==> config.mk <==
export PLATFORM = ihp-sg13g2
export DESIGN_NAME = pwm_bank_ctrl
export DESIGN_NICKNAME = d
export VERILOG_FILES = /design/src/rtl/pwm_bank_ctrl.sv
export SDC_FILE = /design/constraint.sdc
export NUM_CORES = 1
export LEC_CHECK = 0
export ABC_AREA = 1
export BUFFER_PORTS_ARGS = -buffer_cell sg13g2_buf_2
export CAP_MARGIN = 20
export CORE_MARGIN = 20
export CORE_UTILIZATION = 62
export CTS_CLUSTER_DIAMETER = 200
export DETAILED_ROUTE_END_ITERATION = 8
export PLACE_DENSITY = 0.9
export SETUP_SLACK_MARGIN = 0.1
export SLEW_MARGIN = 10
export SYNTH_ARGS = -nofsm -noshare
export SYNTH_HDL_FRONTEND = slang
export SYNTH_SLANG_ARGS = --single-unit
==> constraint.sdc <==
create_clock -name sys_clk -period 4.03 [get_ports sys_clk]
set_input_delay 0.403 -clock sys_clk [delete_from_list [all_inputs] [get_ports sys_clk]]
set_output_delay 0.403 -clock sys_clk [all_outputs]
set_load 0.01 [all_outputs]
==> src/rtl/pwm_bank_ctrl.sv <==
// Byte-stream register controller and shared period scheduler for a bank of PWM channels.
// Decodes SPI command/data bytes into shadow registers that move to active at each period wrap.
module pwm_bank_ctrl #(
    parameter int NUM_CH = 7,
    parameter int CNT_W  = 15
) (
    input  logic                      sys_clk,
    input  logic                      rst,
    input  logic [7:0]                rx_data,
    input  logic                      rx_valid,
    input  logic                      frame_abort,
    output logic [7:0]                tx_data,
    output logic                      tx_load,
    output logic                      busy,
    output logic                      err,
    output logic [CNT_W-1:0]          counter,
    output logic                      period_wrap,
    output logic [NUM_CH*CNT_W-1:0]   pwm_duty,
    output logic [NUM_CH-1:0]         pwm_en
);

    localparam logic [1:0] S_IDLE  = 2'd0;
    localparam logic [1:0] S_WR_HI = 2'd1;
    localparam logic [1:0] S_WR_LO = 2'd2;
    localparam logic [1:0] S_RD_LO = 2'd3;

    localparam logic [1:0] SEL_DUTY = 2'd0;
    localparam logic [1:0] SEL_EN   = 2'd1;
    localparam logic [1:0] SEL_PER  = 2'd2;

    logic [1:0]       r_state;
    logic [2:0]       r_ch;
    logic [1:0]       r_sel;
    logic [7:0]       r_hi;
    logic [7:0]       r_tx_data;
    logic             r_tx_load;
    logic             r_err;
    logic [CNT_W-1:0] r_counter;
    logic [CNT_W-1:0] r_period_sh;
    logic [CNT_W-1:0] r_period_act;
    logic [CNT_W-1:0] r_duty_sh  [NUM_CH];
    logic [CNT_W-1:0] r_duty_act [NUM_CH];
    logic [NUM_CH-1:0] r_en_sh;
    logic [NUM_CH-1:0] r_en_act;

    logic             w_wrap;
    logic [2:0]       w_q_ch;
    logic [1:0]       w_q_sel;
    logic             w_q_bad;
    logic [15:0]      w_rd_val;
    logic [CNT_W-1:0] w_wr_dat;

    assign w_wrap   = (r_counter == r_period_act);
    assign w_wr_dat = CNT_W'({r_hi, rx_data});

    // In IDLE the query comes straight from the command byte; afterwards from the latched command.
    always_comb begin
        w_q_ch   = (r_state == S_IDLE) ? rx_data[4:2] : r_ch;
        w_q_sel  = (r_state == S_IDLE) ? rx_data[1:0] : r_sel;
        w_q_bad  = ((w_q_sel == SEL_DUTY) || (w_q_sel == SEL_EN)) &&
                   ({29'd0, w_q_ch} >= 32'(NUM_CH));
        w_rd_val = '0;
        case (w_q_sel)
            SEL_DUTY: begin
                for (int i = 0; i < NUM_CH; i++) begin
                    if (w_q_ch == 3'(i)) w_rd_val = 16'(r_duty_sh[i]);
                end
            end
            SEL_EN: begin
                for (int i = 0; i < NUM_CH; i++) begin
                    if (w_q_ch == 3'(i)) w_rd_val = {15'd0, r_en_sh[i]};
                end
            end
            SEL_PER: w_rd_val = 16'(r_period_sh);
            default: w_rd_val = {8'h00, 8'(r_en_act)};
        endcase
    end

    always_ff @(posedge sys_clk) begin
        if (rst) begin
            r_state     <= S_IDLE;
            r_ch        <= '0;
            r_sel       <= '0;
            r_hi        <= '0;
            r_tx_data   <= '0;
            r_tx_load   <= 1'b0;
            r_err       <= 1'b0;
            r_period_sh <= '1;
            r_en_sh     <= '0;
            // NOTE: shadow duty registers are flops, not RAM, so they take a reset value like any other state.
            for (int i = 0; i < NUM_CH; i++) r_duty_sh[i] <= '0;
        end else begin
            r_tx_load <= 1'b0;
            r_err     <= 1'b0;
            if (frame_abort) begin
                r_state <= S_IDLE;
            end else if (rx_valid) begin
                case (r_state)
                    S_IDLE: begin
                        r_ch  <= rx_data[4:2];
                        r_sel <= rx_data[1:0];
                        r_err <= w_q_bad;
                        if (rx_data[7]) begin
                            r_state <= S_WR_HI;
                        end else begin
                            r_state   <= S_RD_LO;
                            r_tx_data <= w_rd_val[15:8];
                            r_tx_load <= 1'b1;
                        end
                    end
                    S_WR_HI: begin
                        r_hi    <= rx_data;
                        r_state <= S_WR_LO;
                    end
                    S_WR_LO: begin
                        r_state <= S_IDLE;
                        // Out-of-range channels match no loop index, so the write is dropped.
                        case (r_sel)
                            SEL_DUTY: begin
                                for (int i = 0; i < NUM_CH; i++) begin
                                    if (r_ch == 3'(i)) r_duty_sh[i] <= w_wr_dat;
                                end
                            end
                            SEL_EN: begin
                                for (int i = 0; i < NUM_CH; i++) begin
                                    if (r_ch == 3'(i)) r_en_sh[i] <= rx_data[0];
                                end
                            end
                            SEL_PER: r_period_sh <= w_wr_dat;
                            default: ;
                        endcase
                    end
                    default: begin
                        r_state   <= S_IDLE;
                        r_tx_data <= w_rd_val[7:0];
                        r_tx_load <= 1'b1;
                    end
                endcase
            end
        end
    end

    // A commit landing on the wrap edge is seen here as the old shadow, by non-blocking semantics.
    always_ff @(posedge sys_clk) begin
        if (rst) begin
            r_counter    <= '0;
            r_period_act <= '1;
            r_en_act     <= '0;
            for (int i = 0; i < NUM_CH; i++) r_duty_act[i] <= '0;
        end else if (w_wrap) begin
            r_counter    <= '0;
            r_period_act <= r_period_sh;
            r_en_act     <= r_en_sh;
            for (int i = 0; i < NUM_CH; i++) r_duty_act[i] <= r_duty_sh[i];
        end else begin
            r_counter <= r_counter + CNT_W'(1);
        end
    end

    always_comb begin
        pwm_duty = '0;
        for (int i = 0; i < NUM_CH; i++) pwm_duty[i*CNT_W +: CNT_W] = r_duty_act[i];
    end

    assign pwm_en      = r_en_act;
    assign counter     = r_counter;
    assign period_wrap = w_wrap;
    assign tx_data     = r_tx_data;
    assign tx_load     = r_tx_load;
    assign err         = r_err;
    assign busy        = (r_state != S_IDLE);

endmodule

==> ihp-sg13g2_excerpts/config.mk <==
# Some lines of ihp-sg13g2/config.mk
# A value set with ?= is a default, which the design's own settings replace.
export DONT_USE_CELLS += \
sg13g2_lgcp_1 \
sg13g2_sighold \
sg13g2_slgcp_1 \
sg13g2_dfrbp_2
export CORE_MARGIN ?= 17.5
export PLACE_DENSITY ?= 0.65
export MIN_ROUTING_LAYER    ?= Metal2
export MAX_ROUTING_LAYER    ?= Metal5
==> ihp-sg13g2_excerpts/tech.lef <==
# Some lines of ihp-sg13g2/lef/sg13g2_tech.lef
LAYER Metal2
  TYPE ROUTING ;
  DIRECTION VERTICAL ;
  PITCH 0.48 ;
  WIDTH 0.20 ;
END Metal2
LAYER Metal3
  TYPE ROUTING ;
  DIRECTION HORIZONTAL ;
  PITCH 0.42 ;
  WIDTH 0.20 ;
END Metal3
LAYER Metal4
  TYPE ROUTING ;
  DIRECTION VERTICAL ;
  PITCH 0.48 ;
  WIDTH 0.20 ;
END Metal4
LAYER Metal5
  TYPE ROUTING ;
  DIRECTION HORIZONTAL ;
  PITCH 0.42 ;
  WIDTH 0.20 ;
END Metal5
# Some lines of ihp-sg13g2/lef/sg13g2_stdcell.lef
SITE CoreSite
  CLASS CORE ;
  SIZE 0.48 BY 3.78 ;
END CoreSite
==> ihp-sg13g2_excerpts/setRC.tcl <==
# Some lines of ihp-sg13g2/setRC.tcl
# kohm/um and pF/um, for estimates until the routed wires are extracted.
set_layer_rc -layer Metal2 -resistance 2.53519E-03 -capacitance 1.69121E-04
set_layer_rc -layer Metal3 -resistance 1.54329E-03 -capacitance 1.82832E-04
set_layer_rc -layer Metal4 -resistance 6.31424E-04 -capacitance 1.66454E-04
set_layer_rc -layer Metal5 -resistance 6.84051E-04 -capacitance 8.57431E-05
set_wire_rc -signal -resistance 2.07259E-03 -capacitance 1.73072E-04
set_wire_rc -clock -resistance 2.48603E-03 -capacitance 1.44812E-04
==> ihp-sg13g2_excerpts/cells.lib <==
/* Parts of the Liberty data used for synthesis and timing (excerpt, values as in the source). It
   holds, for a selection of cell families, the type with the most instances after synthesis (run
   1). Some cells of the worst setup path after layout (run 1) are included. Some of that path's
   arcs have their delay table, with only the index points near the path's slews and loads. Where
   several tables fit an arc's edges, the slowest sets its delay; tables that set no delay on this
   path are left out. Other cells, attributes and tables are omitted. */
/* ihp-sg13g2/lib/sg13g2_stdcell_typ_1p20V_25C.lib */
library (sg13g2_stdcell_typ_1p20V_25C) {
  delay_model : table_lookup;
  capacitive_load_unit (1,pf);
  leakage_power_unit : "1pW";
  time_unit : "1ns";
  voltage_unit : "1V";
  input_threshold_pct_fall : 50;
  input_threshold_pct_rise : 50;
  nom_temperature : 25;
  nom_voltage : 1.2;
  output_threshold_pct_fall : 50;
  output_threshold_pct_rise : 50;
  slew_lower_threshold_pct_fall : 20;
  slew_lower_threshold_pct_rise : 20;
  slew_upper_threshold_pct_fall : 80;
  slew_upper_threshold_pct_rise : 80;
  operating_conditions (sg13g2_stdcell_typ_1p20V_25C) {
    process : 1;
    temperature : 25;
    voltage : 1.2;
  }
  lu_table_template (TIMING_DELAY_7x7ds1) {
    variable_1 : input_net_transition;
    variable_2 : total_output_net_capacitance;
  }
  cell (sg13g2_a21oi_2) {
    area : 14.5152;
    pin (Y) {
      direction : "output";
      function : "!((A1*A2)+B1)";
      timing () {
        related_pin : "A1";
        timing_sense : negative_unate;
        timing_type : combinational;
        cell_fall (TIMING_DELAY_7x7ds1) {
          index_1 ("0.0186, 0.0966");
          index_2 ("0.001, 0.0468");
          values ( \
            "0.0360945, 0.133629", \
            "0.0637239, 0.17566" \
          );
        }
      }
    }
    pin (A1) {
      direction : "input";
      capacitance : 0.00581304;
      rise_capacitance : 0.00575811;
      fall_capacitance : 0.00586796;
    }
    pin (A2) {
      direction : "input";
      capacitance : 0.00608028;
      rise_capacitance : 0.00617136;
      fall_capacitance : 0.0059892;
    }
    pin (B1) {
      direction : "input";
      capacitance : 0.00564011;
      rise_capacitance : 0.00578165;
      fall_capacitance : 0.00549856;
    }
  }
  cell (sg13g2_buf_1) {
    area : 7.2576;
    pin (X) {
      direction : "output";
      function : "A";
      timing () {
        related_pin : "A";
        timing_sense : positive_unate;
        timing_type : combinational;
        cell_rise (TIMING_DELAY_7x7ds1) {
          index_1 ("0.0186, 0.0966, 0.174, 0.3294");
          index_2 ("0.001, 0.0234, 0.039, 0.0648");
          values ( \
            "0.0497009, 0.115315, 0.158891, 0.230819", \
            "0.0829743, 0.149228, 0.192875, 0.26469", \
            "0.103788, 0.170779, 0.214343, 0.286279", \
            "0.132908, 0.202704, 0.246186, 0.317797" \
          );
        }
      }
    }
    pin (A) {
      direction : "input";
      capacitance : 0.00226339;
      rise_capacitance : 0.00229273;
      fall_capacitance : 0.00223405;
    }
  }
  cell (sg13g2_dfrbpq_1) {
    area : 48.9888;
    cell_leakage_power : 510.516;
    pin (Q) {
      direction : "output";
      function : "IQ";
      timing () {
        related_pin : "CLK";
        timing_sense : non_unate;
        timing_type : rising_edge;
        cell_fall (TIMING_DELAY_7x7ds1) {
          index_1 ("0.0186, 0.0966");
          index_2 ("0.039, 0.0648, 0.108");
          values ( \
            "0.243731, 0.300859, 0.396453", \
            "0.281603, 0.338701, 0.434144" \
          );
        }
      }
    }
    pin (CLK) {
      direction : "input";
      capacitance : 0.00276968;
      rise_capacitance : 0.00296935;
      fall_capacitance : 0.00253673;
    }
    pin (D) {
      direction : "input";
      capacitance : 0.00141962;
      rise_capacitance : 0.00140953;
      fall_capacitance : 0.00142972;
    }
    pin (RESET_B) {
      direction : "input";
      capacitance : 0.00508666;
      rise_capacitance : 0.00509659;
      fall_capacitance : 0.00507838;
    }
    ff (IQ,IQN) {
      clear : "RESET_B'";
      clocked_on : "CLK";
      next_state : "D";
    }
  }
  cell (sg13g2_inv_1) {
    area : 5.4432;
    cell_leakage_power : 63.0032;
    pin (Y) {
      direction : "output";
      function : "!(A)";
    }
    pin (A) {
      direction : "input";
      capacitance : 0.00286745;
      rise_capacitance : 0.0029192;
      fall_capacitance : 0.00281571;
    }
  }
  cell (sg13g2_nand2_1) {
    area : 7.2576;
    cell_leakage_power : 81.2456;
    pin (Y) {
      direction : "output";
      function : "!(A*B)";
      timing () {
        related_pin : "A";
        timing_sense : negative_unate;
        timing_type : combinational;
        cell_rise (TIMING_DELAY_7x7ds1) {
          index_1 ("0.0186, 0.0966, 0.174, 0.3294");
          index_2 ("0.001, 0.0234");
          values ( \
            "0.022718, 0.0868603", \
            "0.0437056, 0.129513", \
            "0.0541793, 0.163308", \
            "0.0673349, 0.215685" \
          );
        }
        cell_fall (TIMING_DELAY_7x7ds1) {
          index_1 ("0.0186, 0.0966, 0.174, 0.3294");
          index_2 ("0.001, 0.0234");
          values ( \
            "0.0301493, 0.124142", \
            "0.0529312, 0.165599", \
            "0.0657727, 0.201198", \
            "0.083334, 0.257155" \
          );
        }
      }
    }
    pin (A) {
      direction : "input";
      capacitance : 0.00288593;
      rise_capacitance : 0.00292764;
      fall_capacitance : 0.00284422;
    }
    pin (B) {
      direction : "input";
      capacitance : 0.00297812;
      rise_capacitance : 0.00309603;
      fall_capacitance : 0.0028602;
    }
  }
  cell (sg13g2_nor2_1) {
    area : 7.2576;
    cell_leakage_power : 82.9235;
    pin (Y) {
      direction : "output";
      function : "!(A+B)";
    }
    pin (A) {
      direction : "input";
      capacitance : 0.00304068;
      rise_capacitance : 0.00301218;
      fall_capacitance : 0.00306918;
    }
    pin (B) {
      direction : "input";
      capacitance : 0.00291906;
      rise_capacitance : 0.00299277;
      fall_capacitance : 0.00284534;
    }
  }
  cell (sg13g2_nor3_1) {
    area : 9.072;
    pin (Y) {
      direction : "output";
      function : "!(A+B+C)";
      timing () {
        related_pin : "B";
        timing_sense : negative_unate;
        timing_type : combinational;
        cell_rise (TIMING_DELAY_7x7ds1) {
          index_1 ("0.0186, 0.0966, 0.174");
          index_2 ("0.001, 0.0234");
          values ( \
            "0.0713288, 0.270165", \
            "0.0964829, 0.298894", \
            "0.112423, 0.325133" \
          );
        }
      }
    }
    pin (A) {
      direction : "input";
      capacitance : 0.00301098;
      rise_capacitance : 0.00297013;
      fall_capacitance : 0.00305182;
    }
    pin (B) {
      direction : "input";
      capacitance : 0.00302226;
      rise_capacitance : 0.00301265;
      fall_capacitance : 0.00303188;
    }
    pin (C) {
      direction : "input";
      capacitance : 0.00289876;
      rise_capacitance : 0.00297618;
      fall_capacitance : 0.00282134;
    }
  }
  cell (sg13g2_o21ai_1) {
    area : 9.072;
    cell_leakage_power : 126.64;
    pin (Y) {
      direction : "output";
      function : "!((A1+A2)*B1)";
      timing () {
        related_pin : "B1";
        timing_sense : negative_unate;
        timing_type : combinational;
        when : "(!A1 * A2)";
        cell_rise (TIMING_DELAY_7x7ds1) {
          index_1 ("0.0186, 0.0966");
          index_2 ("0.0234, 0.039");
          values ( \
            "0.103863, 0.156151", \
            "0.147256, 0.200681" \
          );
        }
      }
    }
    pin (A1) {
      direction : "input";
      capacitance : 0.00337155;
      rise_capacitance : 0.00346418;
      fall_capacitance : 0.00327892;
    }
    pin (A2) {
      direction : "input";
      capacitance : 0.0033406;
      rise_capacitance : 0.00352754;
      fall_capacitance : 0.00315366;
    }
    pin (B1) {
      direction : "input";
      capacitance : 0.00320963;
      rise_capacitance : 0.00329962;
      fall_capacitance : 0.00311964;
    }
  }
}
# After elaboration in Yosys (flattened, before gate mapping)
# Memories as Yosys holds them, arrays and structs flattened.
# Index checks and enable logic that the tools add are counted.
# word_totals
reg_bits	83
ram_bits	210
out_inout_bits	139
n_memories	2
# classes
add_sub_neg	1
order_cmp	1
eq_ne	20
muxes	91
n_bitwise	18
n_reduce_logical	24
# memory_table
memory	depth	width	rd	rd_ports_with_merged_regs	wr	line_no	rtl
r_duty_act	7	15	7	0	7	42	logic [CNT_W-1:0] r_duty_act [NUM_CH];
r_duty_sh	7	15	7	0	7	41	logic [CNT_W-1:0] r_duty_sh [NUM_CH];
# ops
cell	n
$mux 15	15
$mux 16	12
$mux 1	56
$pmux 16 s3	1
$reduce_and 5->1	7
$eq 3x3->1 const B	6
$pmux 8 s2	1
$add 15x1->15 const B	1
$eq 15x15->1	1
$or 1x1->1	14
$eq 3x2->1 const B	4
$mux 8	1
$reduce_and 4->1	2
$eq 2x1->1 const B	3
$eq 2x2->1 const B	3
$eq 3x1->1 const B	2
$logic_not 2->1	3
$logic_not 3->1	2
$reduce_or 2->1	3
$mux 2	2
$not 1->1	4
$pmux 2 s2	1
$reduce_or 4->1	1
$ge 3x3->1 const B	1
9 further kinds	9

# Longest topological paths before layout
# Gate-level depths: netlist (run 1).
# depth
word_depth	13
ltp_mapped	15
ltp_nobuf	13

# Worst setup path after synthesis (run 1)
# Ideal clock, no wire load.
# synth_timing
path_kind	input to register
from	in rx_data[2]
to	reg r_tx_data[3], in the netlist tx_data[3]
setup_ns	0.123
arrival_time_ns	1.383
required_ns	3.907
setup_slack_ns	2.524
cell_stages	14
n_path_buf	2
path_cell_list	inv_1 > nand2_1 > o21ai_1 > buf_1 > nor2_2 > nand2_1 > buf_8 > o21ai_1 > nor2_1 > nand2_1 > nand2_2 > nand2_1 > nand2_1 > a21oi_2
# synth_via
elab_chain_len	12
# synth_lines
item	line_no	rtl
start: declaration	9	input logic [7:0] rx_data,
$mux 3 *	n/a	
$logic_not 3->1	66	if (w_q_ch == 3'(i)) w_rd_val = 16'(r_duty_sh[i]);
$mux 15	66	
$mux 16 (6 in series)	66	
$pmux 16 s3 *	63	case (w_q_sel)
$mux 8	103	if (rx_data[7]) begin
$pmux 8 s2 *	98	case (r_state)
end signal: assignment	107	r_tx_data <= w_rd_val[15:8];
end signal: assignment	135	r_tx_data <= w_rd_val[7:0];
end: declaration	35	logic [7:0] r_tx_data;
# Every way passes the cells marked *; elsewhere a longest branch is shown, timed or not. The select of a mux whose other input is x is not followed.
# A chain may end at the register's enable or synchronous reset.

# Worst setup path after layout (run 1)
# layout_timing
from	reg r_state[0]
to	reg r_tx_data[3], in the netlist tx_data[3]
# layout_via
elab_chain_len	13
# layout_lines
item	line_no	rtl
start: declaration	31	logic [1:0] r_state;
start signal: assignment	81	r_state <= S_IDLE;
start signal: assignment	96	r_state <= S_IDLE;
start signal: assignment	104	r_state <= S_WR_HI;
$logic_not 2->1	58, 59, 98	
$mux 3	n/a	
$logic_not 3->1	66	
$mux 15	66	
$mux 16 (6 in series)	66	
$pmux 16 s3	63	
$mux 8	103	
$pmux 8 s2	98	
# Several ways; a longest one is shown, not always the timed one. The select of a mux whose other input is x is not followed.

# The excerpt's cells in the synthesized netlist (run 1)
# synth_cells_by_type
cell	n	area_um2
nand2_1	316	2293.4
dfrbpq_1	293	14353.7
o21ai_1	277	2512.9
inv_1	184	1001.5
nor2_1	82	595.1
buf_1	49	355.6
nor3_1	38	344.7
a21oi_2	3	43.5
types not in the excerpt (21)	208	2274.2
all cells	1450	23774.9

# Slew, load and delay along the final worst setup path (run 1)
# Loads are pin plus wire capacitance. Wire resistance can move a delay away from a plain table lookup.
# layout_path_start
path_kind	register to register
launch_clk_at_ns	0.3034
# layout_path_arcs
cell	arc	edges	wire_delay_in_ns	input_transition_ns	load_pF	cell_delay_ns	out_arrival_ns
dfrbpq_1	CLK->Q	rise->fall	0.0000	0.0257	0.0410	0.2512	0.5546
nor2_2	A->Y	fall->rise	0.0007	0.1304	0.0599	0.2551	0.8104
buf_1	A->X	rise->rise	0.0006	0.2602	0.0369	0.2259	1.0368
nand2_1	A->Y	rise->fall	0.0006	0.1566	0.0040	0.0801	1.1175
o21ai_1	B1->Y	fall->rise	0.0000	0.0635	0.0294	0.1490	1.2665
nor2_2	B->Y	rise->fall	0.0003	0.3140	0.0360	0.1765	1.4433
nand2_1	A->Y	fall->rise	0.0003	0.1250	0.0136	0.1006	1.5442
buf_1	A->X	rise->rise	0.0001	0.0893	0.0505	0.2210	1.7653
nor2_1	B->Y	rise->fall	0.0012	0.2102	0.0042	0.0736	1.8401
nor3_1	B->Y	fall->rise	0.0000	0.0522	0.0171	0.2263	2.0665
nand2_1	B->Y	rise->fall	0.0005	0.2441	0.0135	0.1587	2.2257
nand2_2	A->Y	fall->rise	0.0004	0.1142	0.0050	0.0493	2.2753
nand2_1	A->Y	rise->fall	0.0001	0.0388	0.0095	0.0733	2.3487
nand2_1	B->Y	fall->rise	0.0001	0.0699	0.0065	0.0618	2.4106
a21oi_2	A1->Y	rise->fall	0.0000	0.0475	0.0038	0.0526	2.4633
# layout_path_end
arrival_time_ns	2.4633
required_ns	4.2114
setup_slack_ns	1.7481

==> metrics.txt, run 1 <==
Synth top area share=60.4%; Layout area overhead=23.4%; post-route core utilization=77.9%; Tightest Pin Transition=0.721 ns; max-capacitance violation count=0; post-synthesis sequential area ratio=60.4%; Final setup viols=0; Slew Viols, Final=0; CTS Root Cell=buf_8; Req. time, crit path=4.21 ns; ANT nets after route=0; # rows=51; TNS Setup=0 ns; IO Count=151; Worst setup SP type=flip-flop; drt drc=0; Reg-to-Reg End=tx_data[3]; DR WL/cell=29.0 µm; Core ar.=37700 µm²; leading area contributor after synthesis=dfrbpq_1; RSZ-0062 raised after global routing=false; Main synth FF type=dfrbpq_1; fin crit period=2.28 ns; RD Place Congestion=0.604; crit path DAT=2.46 ns; via count=11791; Layout Skew=0.0191 ns; Distinct cells, synth=29; 1st-iter DRT viols=932; Die Width=236 µm; max-fanout violation count=0; initial antenna violation count=0; multi-input logic area=7740 µm²; fillers=1437; die height=236 µm; Final period util=56.6%; H-tree depth=3; R2R depth=14; Worst setup startpoint=r_state[0]; worst r2r src=r_state[0]; count leader, synth=nand2_1; first-pass GRT wire length=84.6 mm; slew margin rel.=71.3%; Via density=6.01; top cells by count, synth=nand2_1 (316), dfrbpq_1 (293), o21ai_1 (277), inv_1 (184), nor2_1 (82); P_leak=726 nW; Synth Warn #=1; Hold Vio Cnt, Final=0; tap cells=0; maximum resistive drop on vdd=4.47 mV; die area=55600 µm²; Initial Util=63.1%; I/O Buffers=150; worst-case clock buffer depth=3; Post-Syn Area=23800 µm²; CTS Sinks=293; R2R Setup Slk=1.75 ns; synthesized instance count=1450; CTS tree=built; Post-DP Area=27300 µm²; Hold Path Class=in -> reg; CTS Buf Count=46; final layout net count=1973; Crit Path Max Fanout=8; Post CTS Setup Buffer Count=0; top cells by area, synth=dfrbpq_1 (60%), o21ai_1 (11%), nand2_1 (9.6%), inv_1 (4.2%), nor2_1 (2.5%); Finished Cell Area=29300 µm²; post-DP HPWL=43.2 mm; outcome=finished clean; Antenna Cells=0; layout cell share with drive strength beyond 1=12.4%; register area=14400 µm²; gr usage total=13.4%; CP Class=reg -> reg; grt ovf=0; #FFs+latches synth=293; DRT Wirelength=57.0 mm; DR pass1 iterations=5; worst setup path endpoint=tx_data[3]; Syn Area/Cell=16.4 µm²; vias in the first global route=11398; Critical Path Sink Type=flip-flop; largest net degree at the start of global routing=9; FMAX=0.438 GHz; hold_buf cts=0; pwr/cell area=225 nW/µm²; Worst-Skew Late Latency=0.31 ns; Resized Gates After CTS=0; Reg clk slew, reported paths=0.03 ns
[flip-flops by register name, indices dropped and copies added (netlist names), 3 cells and up]
| name | flops |
|---|---|
| r_duty_act | 105 |
| r_duty_sh | 105 |
| counter | 15 |
| r_period_act | 15 |
| r_period_sh | 15 |
| tx_data | 8 |
| pwm_en | 7 |
| r_en_sh | 7 |
| r_hi | 7 |
| r_ch | 3 |
[worst max-delay path, cell delays in order (launching register included)]
cell      delay (ns)
dfrbpq_1        0.25
nor2_2          0.26
buf_1           0.23
nand2_1         0.08
o21ai_1         0.15
nor2_2          0.18
nand2_1         0.10
buf_1           0.22
nor2_1          0.07
nor3_1          0.23
nand2_1         0.16
nand2_2         0.05
nand2_1         0.07
nand2_1         0.06
a21oi_2         0.05
[power breakdown]
| part | internal [mW] | switching (mW) | total, mW |
|---|---|---|---|
| registers | 3.91 | 0.00976 | 3.92 |
| clock network | 1.62 | 0.847 | 2.47 |
| logic | 0.0410 | 0.170 | 0.211 |
| total | 5.57 | 1.03 | 6.60 |
[cells by family after synthesis]
group                     after synthesis  share of synthesized area, %
DFF                                   293                          60.4
other                                   1                        0.0305
AOI/OAI and AO/OA                     371                          14.6
buffers and inverters                 258                          7.05
and+or+nand+nor                       512                          17.0
xor gates and xnor gates               15                         0.916
[cell usage in the layout (no fill, tap or decap), drive strengths merged, types with 4 or more instances in the layout]
| cell | n |
|---|---|
| nor3 | 45 |
| nand2 | 332 |
| nor2 | 93 |
| a221oi | 7 |
| a22oi | 27 |
| o21ai | 277 |
| dfrbpq | 293 |
| a21oi | 60 |
| buf | 294 |
| nand3 | 30 |
| inv | 185 |
| xor2 | 4 |
| tiehi | 293 |
| nor2b | 6 |
| xnor2 | 11 |
[worst min path at each step]
stage | startpoint | to | depth (start not counted)
finish | rx_valid | r_state[1] | 2
global route | rx_valid | r_state[1] | 2
CTS | rx_valid | r_state[1] | 2
detailed placement | r_duty_act[0][7] | r_duty_act[0][7] | 2
global placement | r_duty_sh[0][5] | r_duty_sh[0][5] | 2
floorplan | r_duty_sh[0][11] | r_duty_sh[0][11] | 2
[layer usage]
metal	wire length (µm)	vias up	global-route usage, %	share of wire, %
Metal2	27200	5379	33.8	48
Metal5	287	-	0.0627	0.50
Metal3	24500	712	20.4	43
Metal4	5000	29	0.726	8.8
Metal1	-	5671	-	-
[through the flow]
stage,setup WS (ns),cells,power (mW),hold slack [ns]
after CTS,1.75,1963,6.58,0.231
after global routing,1.56,1963,6.71,0.216
after global placement,1.80,1913,4.14,0.277
final,1.75,1963,6.60,0.253
after floorplan,2.52,1742,4.09,0.268
after detailed placement,1.76,1913,4.15,0.280
[cell type report]
type	count	share of cell area, %
clock buffer	50	6.99
inverter	185	3.48
multi-input combinational	898	26.4
sequential	293	48.9
tie	293	7.25
timing repair buffer	244	6.97
Power figures use the tool's default switching activity.
==> inputs of run 2 (changes only) <==
--- a/config.mk
+++ b/config.mk
@@ -9,10 +9,10 @@
 export BUFFER_PORTS_ARGS = -buffer_cell sg13g2_buf_2
 export CAP_MARGIN = 20
 export CORE_MARGIN = 20
-export CORE_UTILIZATION = 62
+export CORE_UTILIZATION = 58
 export CTS_CLUSTER_DIAMETER = 200
 export DETAILED_ROUTE_END_ITERATION = 8
-export PLACE_DENSITY = 0.9
+export PLACE_DENSITY = 0.85
 export SETUP_SLACK_MARGIN = 0.1
 export SLEW_MARGIN = 10
 export SYNTH_ARGS = -nofsm -noshare
==> constraint.sdc (replaced) <==
create_clock -name sys_clk -period 2.2 [get_ports sys_clk]
set_input_delay 0.22 -clock sys_clk [delete_from_list [all_inputs] [get_ports sys_clk]]
set_output_delay 0.22 -clock sys_clk [all_outputs]
set_load 0.01 [all_outputs]
==> metrics.txt, run 2 (synthesized netlist as in run 1, its figures left out) <==
clock group share of total power=37.3%; Core ar.=39700 µm²; Slew Viols, Final=0; switching share of power=15.5%; # rows=52; pwr/cell area=410 nW/µm²; Crit Path Max Fanout=8; Post CTS Setup Buffer Count=0; TNS Setup=0 ns; Final period util=89.1%; CTS Buf Count=46; largest net degree at the start of global routing=9; Layout Skew=0.0196 ns; most frequent cells in the layout=nand2_1 (316), dfrbpq_1 (293), tiehi (293); outcome=finished clean; CTS Root Cell=buf_8; Internal=10.2 mW; crit-path cells=nor2_2 > o21ai_1 > nor2_2 > nand2_1 > buf_1 > nor2_1 > nor3_1 > nand2_1 > nand2_1 > nand2_1 > nand2_1 > a21oi_1; tap cells=0; most common cell after layout, fill and taps aside=nand2_1; Routed Metal2 length=27.7 mm; Final setup viols=0; max-fanout violation count=0; Hold Path Class=in -> reg; RSZ-0062 raised after global routing=false; Via density=5.88; Worst path slowest cell=o21ai_1; ANT nets after route=0; die area=58800 µm²; first-pass GRT wire length=84.3 mm; initial antenna violation count=0; 1st-iter DRT viols=862; DRT Wirelength=57.2 mm; final layout net count=1987; CTS Sinks=293; post-DP HPWL=44.3 mm; IO Count=151; worst-case clock buffer depth=3; maximum resistive drop on vdd=18.5 mV; P_leak=834 nW; grt ovf=0; layout cell share with drive strength beyond 1=12.8%; RD Place Congestion=0.594; die height=242 µm; max-capacitance violation count=0; Crit path largest cell delay=0.33 ns; CTS tree=built; Net Sw Power=1.87 mW; CP Class=reg -> reg; DR WL/cell=28.9 µm; H-tree depth=3; gr usage total=12.6%; biggest regs=r_duty_act: 105 flops, r_duty_sh: 105 flops; Gate power share=3.2%; FMAX=0.510 GHz; wire length on Metal4=4.27 mm; drt drc=0; Worst-Skew Late Latency=0.32 ns; Post-DP Area=27400 µm²; Antenna Cells=0; Most common cell on crit path=nand2_1; DR pass1 iterations=5; Layout area overhead=24.0%; Hold Vio Cnt, Final=0; Flop pwr share=59.5%; crit path DAT=2.14 ns; Metal3 WL=25.1 mm; Finished Cell Area=29500 µm²; fin crit period=1.96 ns; Reg clk slew, reported paths=0.03 ns; Tightest Pin Transition=0.483 ns; Die Width=242 µm; I/O Buffers=150; slew margin rel.=80.7%; Req. time, crit path=2.38 ns; via count=11629; vias in the first global route=11191; Worst setup SP type=flip-flop; Critical Path Sink Type=flip-flop; Initial Util=59.9%
[run 2: cell count changes in the layout (fill, tap and decap cells not counted), sizes merged]
cell and change:
buf +14
[run 2: metrics by stage]
| stage | setup slack (ns) | hold slack, ns | std cells | power (mW) | util (%) |
|---|---|---|---|---|---|
| 6_report | 0.241 | 0.0840 | 1977 | 12.1 | 74.2 |
| 5_1_grt | 0.140 | 0.0579 | 1977 | 12.3 | 74.2 |
| 4_1_cts | 0.207 | 0.0654 | 1977 | 12.0 | 74.2 |
| 3_5_place_dp | 0.221 | 0.281 | 1927 | 7.60 | 69.0 |
| 3_3_place_gp | 0.285 | 0.277 | 1927 | 7.60 | 69.0 |
| 2_1_floorplan | 0.834 | 0.268 | 1742 | 7.50 | - |
[run 2: path summary, 6_finish.rpt]
path	start	to	slack [ns]	cells past startpoint
setup reg to reg	r_state[0]	tx_data[4]	0.24	12
hold reg to reg	r_duty_act[4][9]	r_duty_act[4][9]	0.28	2
hold / removal	rx_valid	r_state[1]	0.08	2
setup / recovery	r_state[0]	tx_data[4]	0.24	12
[run 2: critical path: cells and delay by family (launching register included)]
family	cells	cell delay (ns)
buffers and inverters	1	0.22
DFF	1	0.26
and+or+nand+nor	9	0.97
AOI/OAI and AO/OA	2	0.38
[run 2: cell type report]
| class | instances | area [µm²] |
|---|---|---|
| multi-input combinational | 898 | 7740 |
| tie | 293 | 2130 |
| fill | 1681 | 10200 |
| inverter | 185 | 1020 |
| sequential | 293 | 14400 |
| clock buffer | 50 | 2050 |
| timing repair buffer | 258 | 2180 |
[run 2: per-layer routing]
| layer | GRT usage, % | share of wire [%] |
|---|---|---|
| Metal5 | 0 | 0.17 |
| Metal4 | 0.967 | 7.5 |
| Metal3 | 19.9 | 44 |
| Metal2 | 30.8 | 48 |
[run 2: what timing repair did]
| item | 4_1_cts | 5_1_grt |
|---|---|---|
| hold buffers | 0 | 0 |
| setup endpoints to repair | 0 | 7 |
| resized for setup | 0 | 2 |
[run 2: power groups by stage]
stage	clock [mW]	combinational (mW)	sequential, mW
after floorplan	0	0.259	7.24
after global placement	0	0.353	7.24
after detailed placement	0	0.359	7.24
after CTS	4.49	0.362	7.19
after global routing	4.68	0.425	7.19
final	4.50	0.390	7.19
==> inputs of run 3 (changes only) <==
--- a/config.mk
+++ b/config.mk
@@ -9,10 +9,10 @@
 export BUFFER_PORTS_ARGS = -buffer_cell sg13g2_buf_2
 export CAP_MARGIN = 20
 export CORE_MARGIN = 20
-export CORE_UTILIZATION = 58
+export CORE_UTILIZATION = 52
 export CTS_CLUSTER_DIAMETER = 200
 export DETAILED_ROUTE_END_ITERATION = 8
-export PLACE_DENSITY = 0.85
+export PLACE_DENSITY = 0.81
 export SETUP_SLACK_MARGIN = 0.1
 export SLEW_MARGIN = 10
 export SYNTH_ARGS = -nofsm -noshare
==> constraint.sdc (replaced) <==
create_clock -name sys_clk -period 1.7 [get_ports sys_clk]
set_input_delay 0.17 -clock sys_clk [delete_from_list [all_inputs] [get_ports sys_clk]]
set_output_delay 0.17 -clock sys_clk [all_outputs]
set_load 0.01 [all_outputs]
==> metrics.txt, run 3 (synthesized netlist as in run 1, its figures left out) <==
initial antenna violation count=0; most common cell after layout, fill and taps aside=nand2_1; vias in the first global route=11539; RSZ-0062 raised after global routing=true; max-fanout violation count=0; die height=254 µm; layout cell share with drive strength beyond 1=16.6%; register area=14400 µm²; CTS Buf Count=46; crit path DAT=1.78 ns; CP Class=reg -> reg; Final period util=95.4%; DR WL/cell=28.6 µm; Layout Skew=0.0109 ns; slew margin rel.=84.0%; clock group share of total power=37.0%; TNS Setup=0 ns; Final setup viols=0; tap cells=0; via count=11977; maximum resistive drop on vdd=7.25 mV; largest net degree at the start of global routing=9; biggest regs=r_duty_act: 105 flops, r_duty_sh: 105 flops; ANT nets after route=0; # rows=55; Worst setup SP type=flip-flop; first-pass GRT wire length=85.6 mm; Reg clk slew, reported paths=0.03 ns; Tightest Pin Transition=0.400 ns; Worst-Skew Late Latency=0.31 ns; grt ovf=0; Initial Util=53.5%; die area=64400 µm²; worst-case clock buffer depth=3; Fin Hold WS=0.0793 ns; Layout area overhead=28.4%; Flop pwr share=59.0%; RD Place Congestion=0.564; switching share of power=15.7%; I/O Buffers=150; CTS Root Cell=buf_8; pwr/cell area=517 nW/µm²; Via density=5.83; Gate power share=4.0%; 1st-iter DRT viols=1035; Req. time, crit path=1.86 ns; Hold Path Class=in -> reg; CTS tree=built; H-tree depth=3; Antenna Cells=0; drt drc=0; gr usage total=11.6%; Internal=13.3 mW; Crit Path Max Fanout=8; Net Sw Power=2.47 mW; Critical Path Sink Type=flip-flop; max-capacitance violation count=0; post-DP HPWL=45.3 mm; Core ar.=44400 µm²; outcome=finished clean; Hold Vio Cnt, Final=0; FMAX=0.617 GHz; DRT Wirelength=58.9 mm; fin crit period=1.62 ns; P_leak=1060 nW; post-route core utilization=68.7%; most frequent cells in the layout=nand2_1 (306), tiehi (293), dfrbpq_1 (287); IO Count=151; multi-input logic area=7850 µm²; Post-Place Cells=1968; fillers=2057; final layout net count=2066; Final Power=15.8 mW; final cell count without fillers=2056; CTS Sinks=293; Slew Viols, Final=0; Die Width=254 µm; DR pass1 iterations=8
==> run 3: cell types whose count changed in the layout (fill, tap and decap cells not counted), moves of 8 or more <==
cell     previous run  this run
buf_1              98       119
buf_2             157       190
buf_4               3        14
buf_8              10        23
nand2_1           316       306
nand2_2            16        26
nor2_1             82        74
nor2_2             11        19
==> run 3: power by group through the flow <==
stage	sequential, mW	combinational (mW)	clock, mW
floorplan	9.37	0.335	0
global placement	9.37	0.510	0
detailed placement	9.37	0.525	0
CTS	9.30	0.536	5.85
global route	9.30	0.690	6.09
finish	9.30	0.636	5.84
==> run 3: layout make-up <==
| class | count | share of cell area (%) |
|---|---|---|
| flip-flops and latches | 293 | 47.1 |
| multi-input cells | 898 | 25.7 |
| repair buffers | 337 | 10.2 |
| tie cells | 293 | 6.97 |
| clock buffers | 50 | 6.72 |
| inverters | 185 | 3.35 |
==> run 3: timing repair <==
action	4_1_cts	5_1_grt
hold buffers	0	1
endpoints found under the setup margin	22	125
pin swaps	3	27
hold endpoints to repair	0	1
setup buffers	7	30
gates resized for setup	2	55
==> run 3: final timing paths <==
kind	startpoint	end	slack, ns	depth (start not counted)
hold reg to reg	r_duty_act[1][10]	r_duty_act[1][10]	0.28	2
setup / recovery	counter[14]	r_duty_act[6][10]	0.08	10
hold / removal	rx_valid	r_state[1]	0.08	3
setup reg to reg	counter[14]	r_duty_act[6][10]	0.08	10
==> run 3: per-stage QoR <==
| step | worst slack, ns | cell area, µm² |
|---|---|---|
| floorplan | 0.334 | 25900 |
| global placement | 0.127 | 27900 |
| detailed placement | 0.00958 | 27900 |
| CTS | 0.106 | 30100 |
| global route | -0.0432 | 30500 |
| finish | 0.0784 | 30500 |
==> run 3: routing by layer <==
layer	vias to the layer above	GRT usage, %	part of all wire, %	wire length (µm)
Metal1	5874	-	-	-
Metal2	5423	28.0	48	28200
Metal3	652	18.6	44	25900
Metal4	28	0.731	7.6	4480
Metal5	-	0	0.42	247
==> run 3: critical path: stages (launching register included) <==
cell and delay (ns):
dfrbpq_1 0.21, xnor2_1 0.14, nand3_1 0.12, nor4_1 0.19
nand2_1 0.14, nor2_1 0.09, inv_1 0.07, buf_2 0.11
buf_2 0.13, buf_1 0.14, o21ai_1 0.14
